### config.mk
export PLATFORM = asap7
export DESIGN_NAME = xs3_multi_digit_ctrl
export DESIGN_NICKNAME = d
export VERILOG_FILES = /design/src/rtl/xs3_multi_digit_ctrl.sv
export SDC_FILE = /design/constraint.sdc
export NUM_CORES = 1
export LEC_CHECK = 0
export ABC_AREA = 1
export BUFFER_PORTS_ARGS = -buffer_cell BUFx2_ASAP7_75t_R
export CAP_MARGIN = 15
export CELL_PAD_IN_SITES_DETAIL_PLACEMENT = 1
export CELL_PAD_IN_SITES_GLOBAL_PLACEMENT = 2
export CORE_MARGIN = 1.2
export CORE_UTILIZATION = 43
export CORNER = TC
export DETAILED_ROUTE_END_ITERATION = 8
export PLACE_DENSITY_LB_ADDON = 0.1
export SLEW_MARGIN = 20
export SYNTH_ARGS = -nofsm -noshare
export SYNTH_HDL_FRONTEND = slang
export SYNTH_SLANG_ARGS = --single-unit
export TNS_END_PERCENT = 10
### constraint.sdc
# times in ps, capacitances in fF
create_clock -name clk -period 617 [get_ports clk]
set_clock_uncertainty 20 [all_clocks]
set_input_delay 123.4 -clock clk [delete_from_list [all_inputs] [get_ports clk]]
set_output_delay 123.4 -clock clk [all_outputs]
set_load 5 [all_outputs]
### src/rtl/xs3_multi_digit_ctrl.sv
// xs3_multi_digit_ctrl
//
// Converts a DIGITS-wide packed excess-3 word into one unsigned binary value.
// One external 4-bit excess-3-to-binary converter is time-shared. Each cycle
// one digit is presented to it, most significant digit first. The result is
// accumulated as acc*10 + digit.
//
// Ports:
//   clk      - single clock, rising edge
//   rst_n    - asynchronous active-low reset
//   start    - conversion request, sampled only while idle
//   xs3_in   - packed excess-3 word, digit DIGITS-1 in the MS nibble
//   conv_x   - digit driven to the shared converter (4'h3 when not converting)
//   conv_b   - converter result for conv_x, same cycle
//   busy     - high while digits are being presented
//   done     - one-cycle pulse, bin_out valid
//   bin_out  - registered binary result, held until the next conversion completes
//   err      - sticky: an invalid digit was seen in the last conversion
module xs3_multi_digit_ctrl #(
  parameter int DIGITS = 4,
  parameter int BW     = 14
) (
  input  logic                  clk,
  input  logic                  rst_n,
  input  logic                  start,
  input  logic [4*DIGITS-1:0]   xs3_in,
  output logic [3:0]            conv_x,
  input  logic [3:0]            conv_b,
  output logic                  busy,
  output logic                  done,
  output logic [BW-1:0]         bin_out,
  output logic                  err
);

  localparam int CW = (DIGITS > 1) ? $clog2(DIGITS) : 1;

  typedef enum logic [1:0] {
    IDLE = 2'd0,
    CONV = 2'd1,
    DONE = 2'd2
  } state_t;

  state_t                state_q, state_d;
  logic [4*DIGITS-1:0]   sh_q, sh_d;
  logic [BW-1:0]         acc_q, acc_d;
  logic [CW-1:0]         cnt_q, cnt_d;
  logic                  err_q, err_d;
  logic [BW-1:0]         bin_out_q, bin_out_d;

  logic                  digit_valid;
  logic [BW-1:0]         acc_x10;
  logic [BW-1:0]         acc_next;

  // Outside a conversion the converter sees an excess-3 zero, so its output
  // stays benign. conv_x is kept apart from the datapath because conv_b
  // comes back through the external converter in the same cycle.
  assign conv_x  = (state_q == CONV) ? sh_q[4*DIGITS-1 -: 4] : 4'h3;
  assign busy    = (state_q == CONV);
  assign done    = (state_q == DONE);
  assign bin_out = bin_out_q;
  assign err     = err_q;

  // Excess-3 codes 3..12 are the only legal digits.
  assign digit_valid = (conv_x >= 4'd3) && (conv_x <= 4'd12);

  // acc*10 as (acc<<3)+(acc<<1), wrapping modulo 2^BW.
  assign acc_x10 = (acc_q << 3) + (acc_q << 1);

  // Next-state and datapath. The result is copied into bin_out on the edge
  // that enters DONE. It therefore appears together with the done pulse.
  always_comb begin
    state_d   = state_q;
    sh_d      = sh_q;
    acc_d     = acc_q;
    cnt_d     = cnt_q;
    err_d     = err_q;
    bin_out_d = bin_out_q;
    acc_next  = acc_x10;

    case (state_q)
      IDLE: begin
        if (start) begin
          sh_d    = xs3_in;
          acc_d   = '0;
          cnt_d   = '0;
          err_d   = 1'b0;
          state_d = CONV;
        end
      end

      CONV: begin
        if (digit_valid) begin
          acc_next = acc_x10 + BW'(conv_b);
        end else begin
          acc_next = acc_x10;
          err_d    = 1'b1;
        end
        acc_d = acc_next;
        sh_d  = sh_q << 4;
        cnt_d = cnt_q + CW'(1);
        if (cnt_q == CW'(DIGITS - 1)) begin
          bin_out_d = acc_next;
          state_d   = DONE;
        end
      end

      DONE: begin
        state_d = IDLE;
      end

      default: begin
        state_d = IDLE;
      end
    endcase
  end

  // State and datapath registers. Reset aborts any conversion in flight.
  always_ff @(posedge clk or negedge rst_n) begin
    if (!rst_n) begin
      state_q   <= IDLE;
      sh_q      <= '0;
      acc_q     <= '0;
      cnt_q     <= '0;
      err_q     <= 1'b0;
      bin_out_q <= '0;
    end else begin
      state_q   <= state_d;
      sh_q      <= sh_d;
      acc_q     <= acc_d;
      cnt_q     <= cnt_d;
      err_q     <= err_d;
      bin_out_q <= bin_out_d;
    end
  end

endmodule

==> Yosys cells after proc, flatten, opt, wreduce, memory -nomap -nowiden <==
Cells that the tools add are included.
{ "classes": {"addsub": 3, "magnitude_cmp": 2, "eq_ne": 6, "n_reduce_logical": 7, "muxes": 14} }
{ "op_table": {"columns": ["operator", "count"], "rows": [
  ["case mux 16 bit (2 select lines)", 1],
  ["case mux 13 bit (2 select lines)", 1],
  ["2-to-1 mux 16 bit", 1],
  ["adder 14 bit", 1],
  ["adder 14 x 4 -> 14 bit", 1],
  ["2-to-1 mux 14 bit", 1],
  ["2-to-1 mux 13 bit", 1],
  ["case mux 2 bit (2 select lines)", 2],
  ["2-to-1 mux 2 bit", 3],
  ["AND reduction 2 bit", 3],
  ["equality test 2 bit, second input constant", 2],
  ["greater-or-equal comparator 4 x 2 -> 1 bit, second input constant", 1],
  ["<= comparator 4 bit, second input constant", 1],
  ["2-to-1 mux 4 bit", 1],
  ["!= test 2 bit, second input constant", 2],
  ["AND reduction 3 bit", 1],
  ["adder 2 x 1 -> 2 bit, second input constant", 1],
  ["equality test 2 x 1 -> 1 bit, second input constant", 1],
  ["zero test 2 bit", 1],
  ["2-to-1 mux 1 bit", 2],
  ["!= test 2 x 1 -> 1 bit, second input constant", 1],
  ["case mux 1 bit (2 select lines)", 1],
  ["nonzero test 2 bit", 1],
  ["logical AND 1 bit", 1]
]} }
{ "totals": {"ff_bits": 48, "word_cells": 38, "inputBits": 23, "out_inout_bits": 21} }

==> Logic depth before layout (Yosys ltp) <==
Gate-level depths: netlist of run 1.
{ "logic_depth": {"depth_word": 6, "ltp_mapped": 14, "depth_no_buf": 13} }

==> Least setup slack after synthesis of run 1 <==
OpenSTA, ideal clock, no wires.
{ "synth_timing": {"kind": "reg-to-reg", "start": "reg acc_q[2]", "end": "reg bin_out_q[11] (netlist: bin_out[11])", "setup_slack_ps": 188.4, "n_path_buf": 1, "stages_incl_launch_ff": 14, "period_less_slack_ps": 428.6, "t_arrival_ps": 389.7, "setup_time_ps": 18.9, "required_time_ps": 578.1, "cell_sequence": "DFFASRHQNx1 -> BUFx6f -> NOR2x1 -> INVx1 -> FAx1 -> OAI21x1 -> AOI21x1 -> NAND3x1 -> NOR2x2 -> NAND3x2 -> NOR2x2 -> XNOR2x1 -> NOR2x1 -> AO21x2"} }
{ "synth_between": {"elab_chain_len": 3} }
{ "synth_rtl": {"columns": ["element", "line_no", "rtl"], "rows": [
  ["from (decl)", "45", "logic [BW-1:0] acc_q, acc_d;"],
  ["from (signal assigned)", "122", "acc_q <= '0;"],
  ["from (signal assigned)", "129", "acc_q <= acc_d;"],
  ["adder 14 bit *", "67", "assign acc_x10 = (acc_q << 3) + (acc_q << 1);"],
  ["adder 14 x 4 -> 14 bit", "93", "acc_next = acc_x10 + BW'(conv_b);"],
  ["2-to-1 mux 14 bit *", "92", "if (digit_valid) begin"],
  ["to (signal assigned)", "132", "bin_out_q <= bin_out_d;"],
  ["to (decl)", "48", "logic [BW-1:0] bin_out_q, bin_out_d;"]
]} }
Mark *: on every way between the ends. The rest lies on a longest branch, timed or not.
A chain may end at the register's enable or synchronous reset.

==> Worst setup path in the final report of run 1 <==
Ends and elaborated chain as after synthesis.

==> summary.md, run 1 <==
| Metric | Value |
|---|---|
| Status | finished, final reports clean |
| Core Region | around 100 um2 |
| Wire per inst | around 1.9 um |
| Post-cts resize count | 0 |
| H-tree depth | 2 |
| Sequential area share after synthesis | 0.391 |
| Worst EP required | roughly 640 ps |
| Setup crit end | bin_out[11] |
| Reg2Reg Setup Slack | between 100 and 150 ps |
| CP max FO | 8 |
| Final Slew Violations | 0 |
| Post-synth cell types | 36 |
| Clock Path Buffers | 2 |
| Final WL | slightly above 900 um |
| Unrepaired setup endpoints after global routing | no |
| Reg-to-reg endpoint | bin_out[11] |
| Largest net degree at the start of global routing | 49 |
| DR top layer | M5 |
| PwrDens | 13,900 nW/um2 |
| Final period util | 0.796 |
| DR WL M4 | just over 60 um |
| Post-CTS setup buffers | 0 |
| Setup tns final | 0 ps |
| Die area | 164 um2 |
| Reg2reg path depth | 12 |
| Achievable Freq | 2.04 GHz |
| Mean post-synth cell area | around 0.14 um2 |
| First-pass GRT wire length | ~1.5 mm |
| Final worst slack | about 130 ps |
| Mapped cell area | 46.5 um2 |
| Drt pass-1 iters | 5 |
| Setup CP Type | register to register |
| Post-DRT Antenna Nets | 0 |
| CP max stage delay | between 100 and 150 ps |
| Fraction of registers with async set/reset | 1.00 |
| CP Cell Sequence | NOR2x1, INVx1, FAx1, OAI21x1, AOI21x1, NAND3x1, NOR2x2, NAND3x2, NOR2x2, XNOR2x1, NOR2x1, AO21x2 |
| Die W | ~13 um |
| TritonCTS clock tree | done |
| Worst VDD drop | 3.89 mV |
| Critical R2R Launch | acc_q[2] |
| Routability cong. | approximately 0.54 |
| Global Route Usage Sum | 0.0725 |
| CTS Sinks | between 40 and 50 |
| Hold Startpoint | err |
| Die height | roughly 13 um |
| Clock latency on the worst-skew pair | between 60 and 70 ps |
| Clock-pin transition on the worst setup and hold timing paths | between 40 and 50 ps |
| Grt ovf | 0 |
| Share of layout cells above drive strength 1 | 0.243 |
| DR DRC count | 0 |
| Vias in the first global route | just over 3,000 |
| Final core occ | 0.515 |
| Final setup vio count | 0 |
| Initial Util | 0.451 |
| Via count | roughly 3,100 |
| Critical path endpoint category | register |
| Hold Fails Final Rpt | 0 |
| Max-Cap Viols | 0 |
| Leakage | between 30 and 40 nW |
| Critical Path AT | 515 ps |
| Boundary Pins | 44 |
| Cts hold-fix bufs | 0 |
| Worst setup path start | acc_q[2] |
| 1st-iter DRT viols | 52 |
| Main synth FF type | DFFASRHQNx1 |
| Post-Syn Instances | 330 |
| Area delta synth->final | 14.2% |
| Kind of start point of the critical path | register |
| DP Worst Slack | 131 ps |
| Input/output buffers | 43 |
| Clock root cell | BUFx2 |
| Actual slew at the worst max-slew pin | roughly 220 ps |
| Post-DP HPWL | ~730 um |
| Slowest stage cell, crit path | DFFASRHQNx1 |
| Register bit total from synthesis | 48 |
| Max_slew headroom | 0.314 |
| Via density | around 6.4 |
| Diode count | 0 |
| Hold WC Path Type | register to register |
| Minimum clock period | a little under 500 ps |
| Ys Warns | 1 |
| M3 WL | 447 um |
| Wl on M2 | around 380 um |
| Fill cells | 728 |
| FP Rows | 37 |
| Final net count | 440 |
| CTS Buf Count | 5 |
-- cells in the mapped netlist, types with 4 or more instances --
cell type,count,area [um2]
AND2x2,7,0.612
AND3x1,19,1.66
AO21x1,21,1.84
AO221x1,12,1.75
AO22x1,4,0.525
AO32x1,9,1.05
AOI21x1,14,1.63
BUFx2,8,0.583
BUFx6f,4,0.583
DFFASRHQNx1,48,18.2
INVx1,61,2.67
NAND2x1,22,1.92
NAND2x2,4,0.583
NAND3x1,5,0.802
NOR2x1,22,1.92
NOR2x2,8,1.17
OAI21x1,11,1.28
OAI22x1,4,0.583
XNOR2x2,5,0.802
XOR2x1,4,0.700
XOR2x2,15,2.41
-- critical path: cells and delay by family (launching register included) --
| kind | cells | cell delay (ps) |
|---|---|---|
| XOR/XNOR | 1 | 30 |
| flip-flops | 1 | 108 |
| AND/OR/NAND/NOR | 6 | 150 |
| AO/OA/AOI/OAI | 3 | 55 |
| adder cells (fa/ha/maj) | 1 | 89 |
| buffers and inverters | 1 | 20 |
-- report_power, final --
group | switching [mW] | internal (mW) | leakage, nW
clock | 0.0312 | 0.0153 | 0.784
sequential | 0.0446 | 0.144 | 7.92
combinational | 0.295 | 0.206 | 22.6
-- stage by stage --
stage	total power [mW]	area, um2	cells	hold slack (ps)
2_1_floorplan	0.642	48.6	377	36.4
3_3_place_gp	0.691	52.4	481	38.8
3_5_place_dp	0.698	52.4	481	39.2
4_1_cts	0.744	53.1	489	37.5
5_1_grt	0.773	53.1	489	40.9
6_report	0.736	53.1	489	37.6
-- registers in the layout, indices dropped and copies added (netlist names) --
| signal | cells |
|---|---|
| acc_q | 13 |
| bin_out | 14 |
| cnt_q | 2 |
| err | 1 |
| sh_q | 16 |
| state_q | 2 |
-- cell type report --
cell class / count / area, um2 / share of cell area
Multi-Input combinational cell: 202 / 23.8 / 0.448
Sequential cell: 48 / 18.2 / 0.343
Timing Repair Buffer: 44 / 3.22 / 0.0607
Inverter: 65 / 2.92 / 0.0549
Tap cell: 74 / 2.16 / 0.0406
Tie cell: 48 / 2.10 / 0.0395
Clock buffer: 6 / 0.539 / 0.0102
Clock inverter: 2 / 0.175 / 0.00329
-- cells in the final DEF (no fill, tap or decap), types with 7 or more instances in the layout --
cell / count
INVx1: 61
DFFASRHQNx1: 48
TIEHIx1: 48
BUFx2: 48
NAND2x1: 22
NOR2x1: 22
AO21x1: 21
AND3x1: 19
XOR2x2: 15
AOI21x1: 14
AO221x1: 12
OAI21x1: 11
AO32x1: 9
NOR2x2: 8
AND2x2: 7
-- routing by layer --
metal	global-route usage	vias up
M1	-	1178
M2	0.172	1758
M3	0.140	145
M4	0.0189	27
M5	0.0239	0
M6	0	0
M7	0	-
-- worst min path at each step --
stage	slack (ps)	to	depth (start not counted)
floorplan	36	err	1
global route	41	err	1
detailed placement	39	err	1
finish	38	err	1
global placement	39	err	1
CTS	38	err	1
-- kinds of logic after synthesis --
group | count (synthesis) | share of synthesized area
and+or+nand+nor | 91 | 0.200
AOI/OAI and AO/OA | 82 | 0.207
buffers and inverters | 79 | 0.0959
DFF | 48 | 0.391
xor gates and xnor gates | 26 | 0.0915
adders and majority gates | 3 | 0.0132
other | 1 | 0.000940
Note: power is estimated with default switching activity, not from simulation.
==> run 2, diff against run 1 <==
- CORE_UTILIZATION: 43 -> 36
- clock period: 617 -> 395 ps (I/O delays scaled with it)
==> run 2 against run 1 <==
Routed wire length up 3.1%. First-iteration DRC count increased by 29%. The run now ends with negative setup slack unresolved. Global-route usage down 0.95 points. Sequential power increased by 44%. Maximum frequency up 20%.
==> summary.md, run 2 (same netlist as run 1, synthesis figures left out) <==
| Metric | Value |
|---|---|
| H-tree depth | 2 (unchanged) |
| Diode count | 0 (unchanged) |
| Actual slew at the worst max-slew pin | 214 ps (was 220 ps) |
| FP Rows | 41 (was 37) |
| M2 Use GR | 0.141 (was 0.172) |
| Worst VDD drop | 8.07 mV (was 3.89 mV) |
| Initial Util | 0.372 (was 0.451) |
| Worst EP required | 419 ps (was 640 ps) |
| Unrepaired setup endpoints after global routing | yes (was no) |
| Clock root cell | BUFx4 (was BUFx2) |
| Failing checks | negative setup slack |
| CTS Buf Count | 5 (unchanged) |
| 1st-iter DRT viols | 67 (was 52) |
| Reg with most FFs | sh_q (unchanged) |
| Slowest stage cell, crit path | DFFASRHQNx1 (unchanged) |
| CTS Sinks | 48 (unchanged) |
| Setup CP Type | register to register (unchanged) |
| Grt ovf | 0 (unchanged) |
| Most common cell after layout, fill and taps aside | INVx1 (unchanged) |
| Achievable Freq | 2.44 GHz (was 2.04 GHz) |
| Max reg flops | 16 (unchanged) |
| Buffers & Inverters on Critical Path | 2 (was 1) |
| Final period util | 1.04 (was 0.796) |
| Overall Power | 1.20 mW (was 0.736 mW) |
| Kind of start point of the critical path | register (unchanged) |
| Max-Cap Viols | 0 (unchanged) |
| Boundary Pins | 44 (unchanged) |
| Drt pass-1 iters | 4 (was 5) |
| Die W | 13.8 um (was 12.8 um) |
| First-pass GRT wire length | 1.55 mm (was 1.53 mm) |
| Reg2Reg Setup Slack | -16 ps (was 126 ps) |
| Die area | 190 um2 (was 164 um2) |
| Post-DP HPWL | 751 um (was 725 um) |
| PwrDens | 21,600 nW/um2 (was 13,900 nW/um2) |
| TritonCTS clock tree | done (unchanged) |
| Share of layout cells above drive strength 1 | 0.291 (was 0.243) |
| GRT busiest layer | M2 (unchanged) |
| Wire per inst | 1.84 um (was 1.89 um) |
| Largest net degree at the start of global routing | 49 (unchanged) |
| Final WL | 955 um (was 926 um) |
| Area post-placement | 54.3 um2 (was 52.4 um2) |
| Minimum clock period | 411 ps (was 491 ps) |
| Hold Fails Final Rpt | 0 (unchanged) |
| Reg2reg path depth | 13 (was 12) |
| Via count | 3,188 (was 3,108) |
| Non-Filler Instances | 518 (was 489) |
| Final setup vio count | 8 (was 0) |
| Hold Startpoint | xs3_in[2] (was err) |
| CP Cell Sequence | NOR2x2, INVx2, FAx1, BUFx3, OAI21x1, AOI21x1, NAND3x1, NOR2x2, NAND3x2, NOR2x2, XNOR2x1, NOR2x1, AO21x2 (was NOR2x1, INVx1, FAx1, OAI21x1, AOI21x1, NAND3x1, NOR2x2, NAND3x2, NOR2x2, XNOR2x1, NOR2x1, AO21x2) |
| Final worst slack | -15.5 ps (was 126 ps) |
| Hold WC Path Type | primary input to register (was register to register) |
| DP Worst Slack | -26.8 ps (was 131 ps) |
| Global Route Usage Sum | 0.0630 (was 0.0725) |
| Vias in the first global route | 3,159 (was 3,101) |
| Hold Path Depth | 2 (was 1) |
| M3 usage | 0.130 (was 0.140) |
| DR DRC count | 0 (unchanged) |
| Cell area after layout | 55.4 um2 (was 53.1 um2) |
| CP max stage delay | 75 ps (was 108 ps) |
| Leakage | 34.6 nW (was 31.3 nW) |
| Placed Instances | 507 (was 481) |
| Critical path endpoint category | register (unchanged) |
| CP max FO | 4 (was 8) |
| Final net count | 461 (was 440) |
| Routability cong. | 0.539 (was 0.540) |
| Area delta synth->final | 19.1% (was 14.2%) |
| Post-DRT Antenna Nets | 0 (unchanged) |
| Clock-pin transition on the worst setup and hold timing paths | 30 ps (was 46 ps) |
| Worst setup path start | acc_q[0] (was acc_q[2]) |
| Die height | 13.8 um (was 12.8 um) |
| Max_slew headroom | 0.332 (was 0.314) |
| Clock Path Buffers | 2 (unchanged) |
| Critical Path AT | 434 ps (was 515 ps) |
| Hold endpoint | sh_q[2] (was err) |
| Clock latency on the worst-skew pair | 60 ps (about the same) |
| Worst path top cell family by delay | simple AND/OR/NAND/NOR gates (unchanged) |
| Via density | 6.15 (was 6.36) |
| Reg-to-reg endpoint | bin_out[11] (unchanged) |
| Core Region | 125 um2 (was 103 um2) |
| Input/output buffers | 43 (unchanged) |
| Hold slack | 15.5 ps (was 37.6 ps) |
| Final Slew Violations | 0 (unchanged) |
| Status | finished, violations left (was finished, final reports clean) |
| Critical Path Most Common Cell | NOR2x2 |
| Critical R2R Launch | acc_q[0] (was acc_q[2]) |
| Leading cell types in the layout, fill and taps excluded | 57 x INVx1, 48 x DFFASRHQNx1, 48 x TIEHIx1 (was 61 x INVx1, 48 x DFFASRHQNx1, 48 x TIEHIx1, 48 x BUFx2) |
| Fill cells | 834 (was 728) |
| Grt M4 use | 0.0169 (was 0.0189) |
## run 2: changes by cell type in the layout (fill, tap and decap cells not counted), sizes merged
cell | before | now
INV | 67 | 68
BUF | 50 | 70
## run 2: where the power goes
| part | switching (mW) | total, mW | internal, mW |
|---|---|---|---|
| sequential | 0.0460 | 0.272 | 0.226 |
| clock | 0.0523 | 0.0796 | 0.0272 |
| combinational | 0.493 | 0.845 | 0.352 |
| total | 0.592 | 1.20 | 0.605 |
## run 2: worst max-delay path by stage
stage                        endpoint  depth (start not counted)
after floorplan           bin_out[11]                         13
after global placement    bin_out[11]                         12
after detailed placement  bin_out[11]                         12
after CTS                 bin_out[11]                         13
after global routing      bin_out[11]                         13
final                     bin_out[11]                         13
## run 2: repair_timing
action                     4_1_cts  5_1_grt
hold buffers                     0        0
gates cloned                     0        0
pin swaps                        2        0
setup endpoints to repair       16       17
setup buffers                    3        0
resized for setup                2        1
## run 2: area by class of cell
| cell class | count | area (um2) | area share |
|---|---|---|---|
| tie cells | 48 | 2.10 | 0.0379 |
| clock buffers | 5 | 0.510 | 0.00922 |
| repair buffers | 65 | 5.06 | 0.0914 |
| multi-input cells | 202 | 23.9 | 0.431 |
| flip-flops and latches | 48 | 18.2 | 0.329 |
| clock inverters | 3 | 0.277 | 0.00500 |
| inverters | 65 | 2.97 | 0.0537 |
| well taps | 82 | 2.39 | 0.0432 |
## run 2: per-layer routing
layer	routed length (um)	part of all wire	vias to the layer above
M6	0	0	0
M4	51	0.053	32
M1	-	-	1220
M7	0	0	-
M5	29	0.030	0
M3	482	0.50	112
M2	391	0.41	1824
## run 2: worst reg2reg max path: stages (launching register included)
cell         delay (ps)
DFFASRHQNx1          75
NOR2x2               18
INVx2                10
FAx1                 64
BUFx3                27
OAI21x1              10
AOI21x1              14
NAND3x1              23
NOR2x2               23
NAND3x2              26
NOR2x2               23
XNOR2x1              30
NOR2x1               12
AO21x2               19
## run 2: per-stage QoR
stage           util  setup TNS (ps)
6_report       0.443           -46.3
5_1_grt        0.443            -307
4_1_cts        0.443           -41.3
3_5_place_dp   0.434            -198
3_3_place_gp   0.434           -85.6
2_1_floorplan      -            -105
==> run 3, diff against run 2 <==
- ABC_AREA: 1 -> unset
==> run 3 against run 2 <==
The run still ends with negative setup slack unresolved. Via count is 8.8% higher. Utilization about the same. Largest power group unchanged. Non-clock buffer count up 15. Critical path depth decreased by 3. Design area increased by 3.9%. Combinational power rose by 5.6%. Sequential power up 8.1%. Highest routed layer unchanged.
==> summary.md, run 3 <==
| Metric | Value |
|---|---|
| Status | finished, violations left (unchanged) |
| Failing checks | negative setup slack (unchanged) |
| Achievable Freq | 2.38 GHz (was 2.44 GHz) |
| Die W | 13.9 um (was 13.8 um) |
| Clock root cell | BUFx4 (unchanged) |
| CP Cell Sequence | OR2x2, FAx1, XNOR2x2, XNOR2x2, OR4x1, NOR2x1, OA211x2, AND4x2, XOR2x1, AO32x1 (was NOR2x2, INVx2, FAx1, BUFx3, OAI21x1, AOI21x1, NAND3x1, NOR2x2, NAND3x2, NOR2x2, XNOR2x1, NOR2x1, AO21x2) |
| Unrepaired setup endpoints after global routing | yes (unchanged) |
| Mean post-synth cell area | 0.141 um2 (about the same) |
| Hold Path Depth | 2 (unchanged) |
| TritonCTS clock tree | done (unchanged) |
| Critical R2R Launch | acc_q[0] (unchanged) |
| Critical Path Most Common Cell | XNOR2x2 (was NOR2x2) |
| Worst VDD drop | 4.14 mV (was 8.07 mV) |
| Leakage | 38.6 nW (was 34.6 nW) |
| Yosys top cell by area | DFFASRHQNx1 (unchanged) |
| DR WL M4 | 61 um (was 51 um) |
| GRT busiest layer | M2 (unchanged) |
| Leading cell types in the layout, fill and taps excluded | 48 x DFFASRHQNx1, 48 x TIEHIx1, 43 x BUFx2 (was 57 x INVx1, 48 x DFFASRHQNx1, 48 x TIEHIx1) |
| Post-synthesis simple-gate area fraction | 0.155 (was 0.200) |
| Reg with most FFs | sh_q (unchanged) |
| XOR/XNOR Fraction of Synth Area | 0.0776 (was 0.0915) |
| Slowest stage cell, crit path | DFFASRHQNx1 (unchanged) |
| Final net count | 473 (was 461) |
| CTS Buf Count | 5 (unchanged) |
| Final period util | 1.06 (was 1.04) |
| Max-Cap Viols | 0 (unchanged) |
| Kind of start point of the critical path | register (unchanged) |
| Diode count | 0 (unchanged) |
| M3 usage | 0.144 (was 0.130) |
| Final setup vio count | 8 (unchanged) |
| Die height | 13.9 um (was 13.8 um) |
| 1st-iter DRT viols | 100 (was 67) |
| Core Region | 130 um2 (was 125 um2) |
| Post-DP HPWL | 798 um (was 751 um) |
| Drt pass-1 iters | 3 (was 4) |
| Final worst slack | -24.3 ps (was -15.5 ps) |
| Worst setup path start | acc_q[0] (unchanged) |
| Critical path endpoint category | register (unchanged) |
| Worst EP required | 419 ps (about the same) |
| Clock-pin transition on the worst setup and hold timing paths | 30 ps (about the same) |
| Grt ovf | 0 (unchanged) |
| DP Worst Slack | -25.4 ps (was -26.8 ps) |
| Max reg flops | 16 (unchanged) |
| Worst path top cell family by delay | simple AND/OR/NAND/NOR gates (unchanged) |
| First-pass GRT wire length | 1.73 mm (was 1.55 mm) |
| Compound-cell area share of the yosys netlist | 0.277 (was 0.207) |
| Wl on M2 | 456 um (was 391 um) |
| Setup CP Type | register to register (unchanged) |
| CTS Sinks | 48 (unchanged) |
| Via count | 3,468 (was 3,188) |
| DR DRC count | 0 (unchanged) |
| Post-Syn Instances | 339 (was 330) |
| Reg2reg path depth | 10 (was 13) |
| Die area | 194 um2 (was 190 um2) |
| Cell area after layout | 57.5 um2 (was 55.4 um2) |
| Top cells by area, synth | DFFASRHQNx1 38%, OAI22x1 6.4%, AO21x1 6.0% (was DFFASRHQNx1 39%, INVx1 5.7%, XOR2x2 5.2%) |
| Count leader, synth | DFFASRHQNx1 (was INVx1) |
| Overall Power | 1.27 mW (was 1.20 mW) |
| Critical Path Stages | 10 (was 13) |
| Hold WC Path Type | primary input to register (unchanged) |
| Wire per inst | 2.02 um (was 1.84 um) |
| Max_slew headroom | 0.293 (was 0.332) |
| Setup tns final | -124 ps (was -46.3 ps) |
| Fraction of registers with async set/reset | 1.00 (unchanged) |
| Main synth FF type | DFFASRHQNx1 (unchanged) |
| Area post-placement | 56.5 um2 (was 54.3 um2) |
| Minimum clock period | 419 ps (was 411 ps) |
| Global Route Usage Sum | 0.0707 (was 0.0630) |
| Grt M4 use | 0.0227 (was 0.0169) |
| Adder-Cell Fraction of Synth Area | 0.0237 (was 0.0132) |
| Input/output buffers | 43 (unchanged) |
| Area delta synth->final | 20.0% (was 19.1%) |
| Vias in the first global route | 3,410 (was 3,159) |
| Sequential area share after synthesis | 0.380 (was 0.391) |
| Routability cong. | 0.536 (was 0.539) |
| Reg2Reg Setup Slack | -24 ps (was -16 ps) |
| H-tree depth | 2 (unchanged) |
| Ys Warns | 1 (unchanged) |
| Final core occ | 0.443 (about the same) |
| Top cell type's share of synthesized area | 0.380 (was 0.391) |
| M2 Use GR | 0.160 (was 0.141) |
| Register bit total from synthesis | 48 (unchanged) |
| Clock latency on the worst-skew pair | 61 ps (was 60 ps) |
| FP Rows | 42 (was 41) |
| M3 WL | 529 um (was 482 um) |
| Clock Path Buffers | 2 (unchanged) |
| Post-synth top cells | 48 x DFFASRHQNx1, 41 x INVx1, 33 x AO21x1 (was 61 x INVx1, 48 x DFFASRHQNx1, 22 x NAND2x1, 22 x NOR2x1, 21 x AO21x1) |
| Via density | 6.52 (was 6.15) |
| Setup crit end | acc_q[12] (was bin_out[11]) |
| Largest family of logic cells by synthesized area | compound AO/OA/AOI/OAI gates (unchanged) |
| Reg-to-reg endpoint | acc_q[12] (was bin_out[11]) |
| Boundary Pins | 44 (unchanged) |
| Share of layout cells above drive strength 1 | 0.366 (was 0.291) |
| Critical Path AT | 443 ps (was 434 ps) |
| CP max stage delay | 68 ps (was 75 ps) |
| CP max FO | 4 (unchanged) |
| Largest net degree at the start of global routing | 49 (unchanged) |
| Actual slew at the worst max-slew pin | 226 ps (was 214 ps) |
| Post-DRT Antenna Nets | 0 (unchanged) |
| Hold Fails Final Rpt | 0 (unchanged) |
| Buffers & Inverters on Critical Path | 0 (was 2) |
| PwrDens | 22,100 nW/um2 (was 21,600 nW/um2) |
| Initial Util | 0.369 (was 0.372) |
| Final Slew Violations | 0 (unchanged) |
| Final WL | 1.08 mm (was 955 um) |
| Post-synth cell types | 39 (was 36) |
| Mapped cell area | 47.9 um2 (was 46.5 um2) |
-- run 3: logic make-up after synthesis --
group,Yosys count
flops,48
xor+xnor,23
fa+ha+maj,7
buf+inv,67
compound gates,112
other cells,1
simple gates,81
-- run 3: layer usage --
metal  share of wire  vias up
M7                 0        -
M6                 0        0
M3              0.49      131
M4             0.057       27
M1                 -     1310
M2              0.42     2000
M5             0.028        0
-- run 3: metrics by stage --
step	std cells	hold slack (ps)
after floorplan	386	35.2
after global placement	524	37.6
after detailed placement	524	37.8
after CTS	532	15.1
after global routing	532	13.4
final	532	17.2
-- run 3: worst register-to-register path, stage delays in order, from the launching register on --
cell         delay, ps
DFFASRHQNx1         68
OR2x2               30
FAx1                29
XNOR2x2             34
XNOR2x2             36
OR4x1               41
NOR2x1              15
OA211x2             34
AND4x2              45
XOR2x1              26
AO32x1              25
-- run 3: area by class of cell --
| cell class | count | area, um2 |
|---|---|---|
| timing repair buffer | 80 | 6.52 |
| clock inverter | 2 | 0.175 |
| fill | 850 | 72.3 |
| multi-input combinational | 223 | 25.6 |
| clock buffer | 6 | 0.685 |
| tie | 48 | 2.10 |
| inverter | 41 | 1.81 |
| tap | 84 | 2.45 |
| sequential | 48 | 18.2 |
-- run 3: worst min-delay path by stage --
stage	startpoint	end	slack, ps
global placement	bin_out[6]	bin_out[6]	38
global route	xs3_in[0]	sh_q[0]	13
CTS	xs3_in[0]	sh_q[0]	15
detailed placement	bin_out[3]	bin_out[3]	38
floorplan	bin_out[3]	bin_out[3]	35
finish	xs3_in[2]	sh_q[2]	17
-- run 3: what timing repair did --
action                     4_1_cts  5_1_grt
gates cloned                     0        0
setup buffers                    0        0
gates resized for setup          3        2
pin swaps                        7        4
setup endpoints to repair       12       14
hold buffers                     0        0
-- run 3: power by group --
group,leakage (nW),switching [mW],internal (mW)
clock,1.04,0.0518,0.0342
sequential,8.03,0.0628,0.231
combinational,29.5,0.468,0.424
total,38.6,0.582,0.690
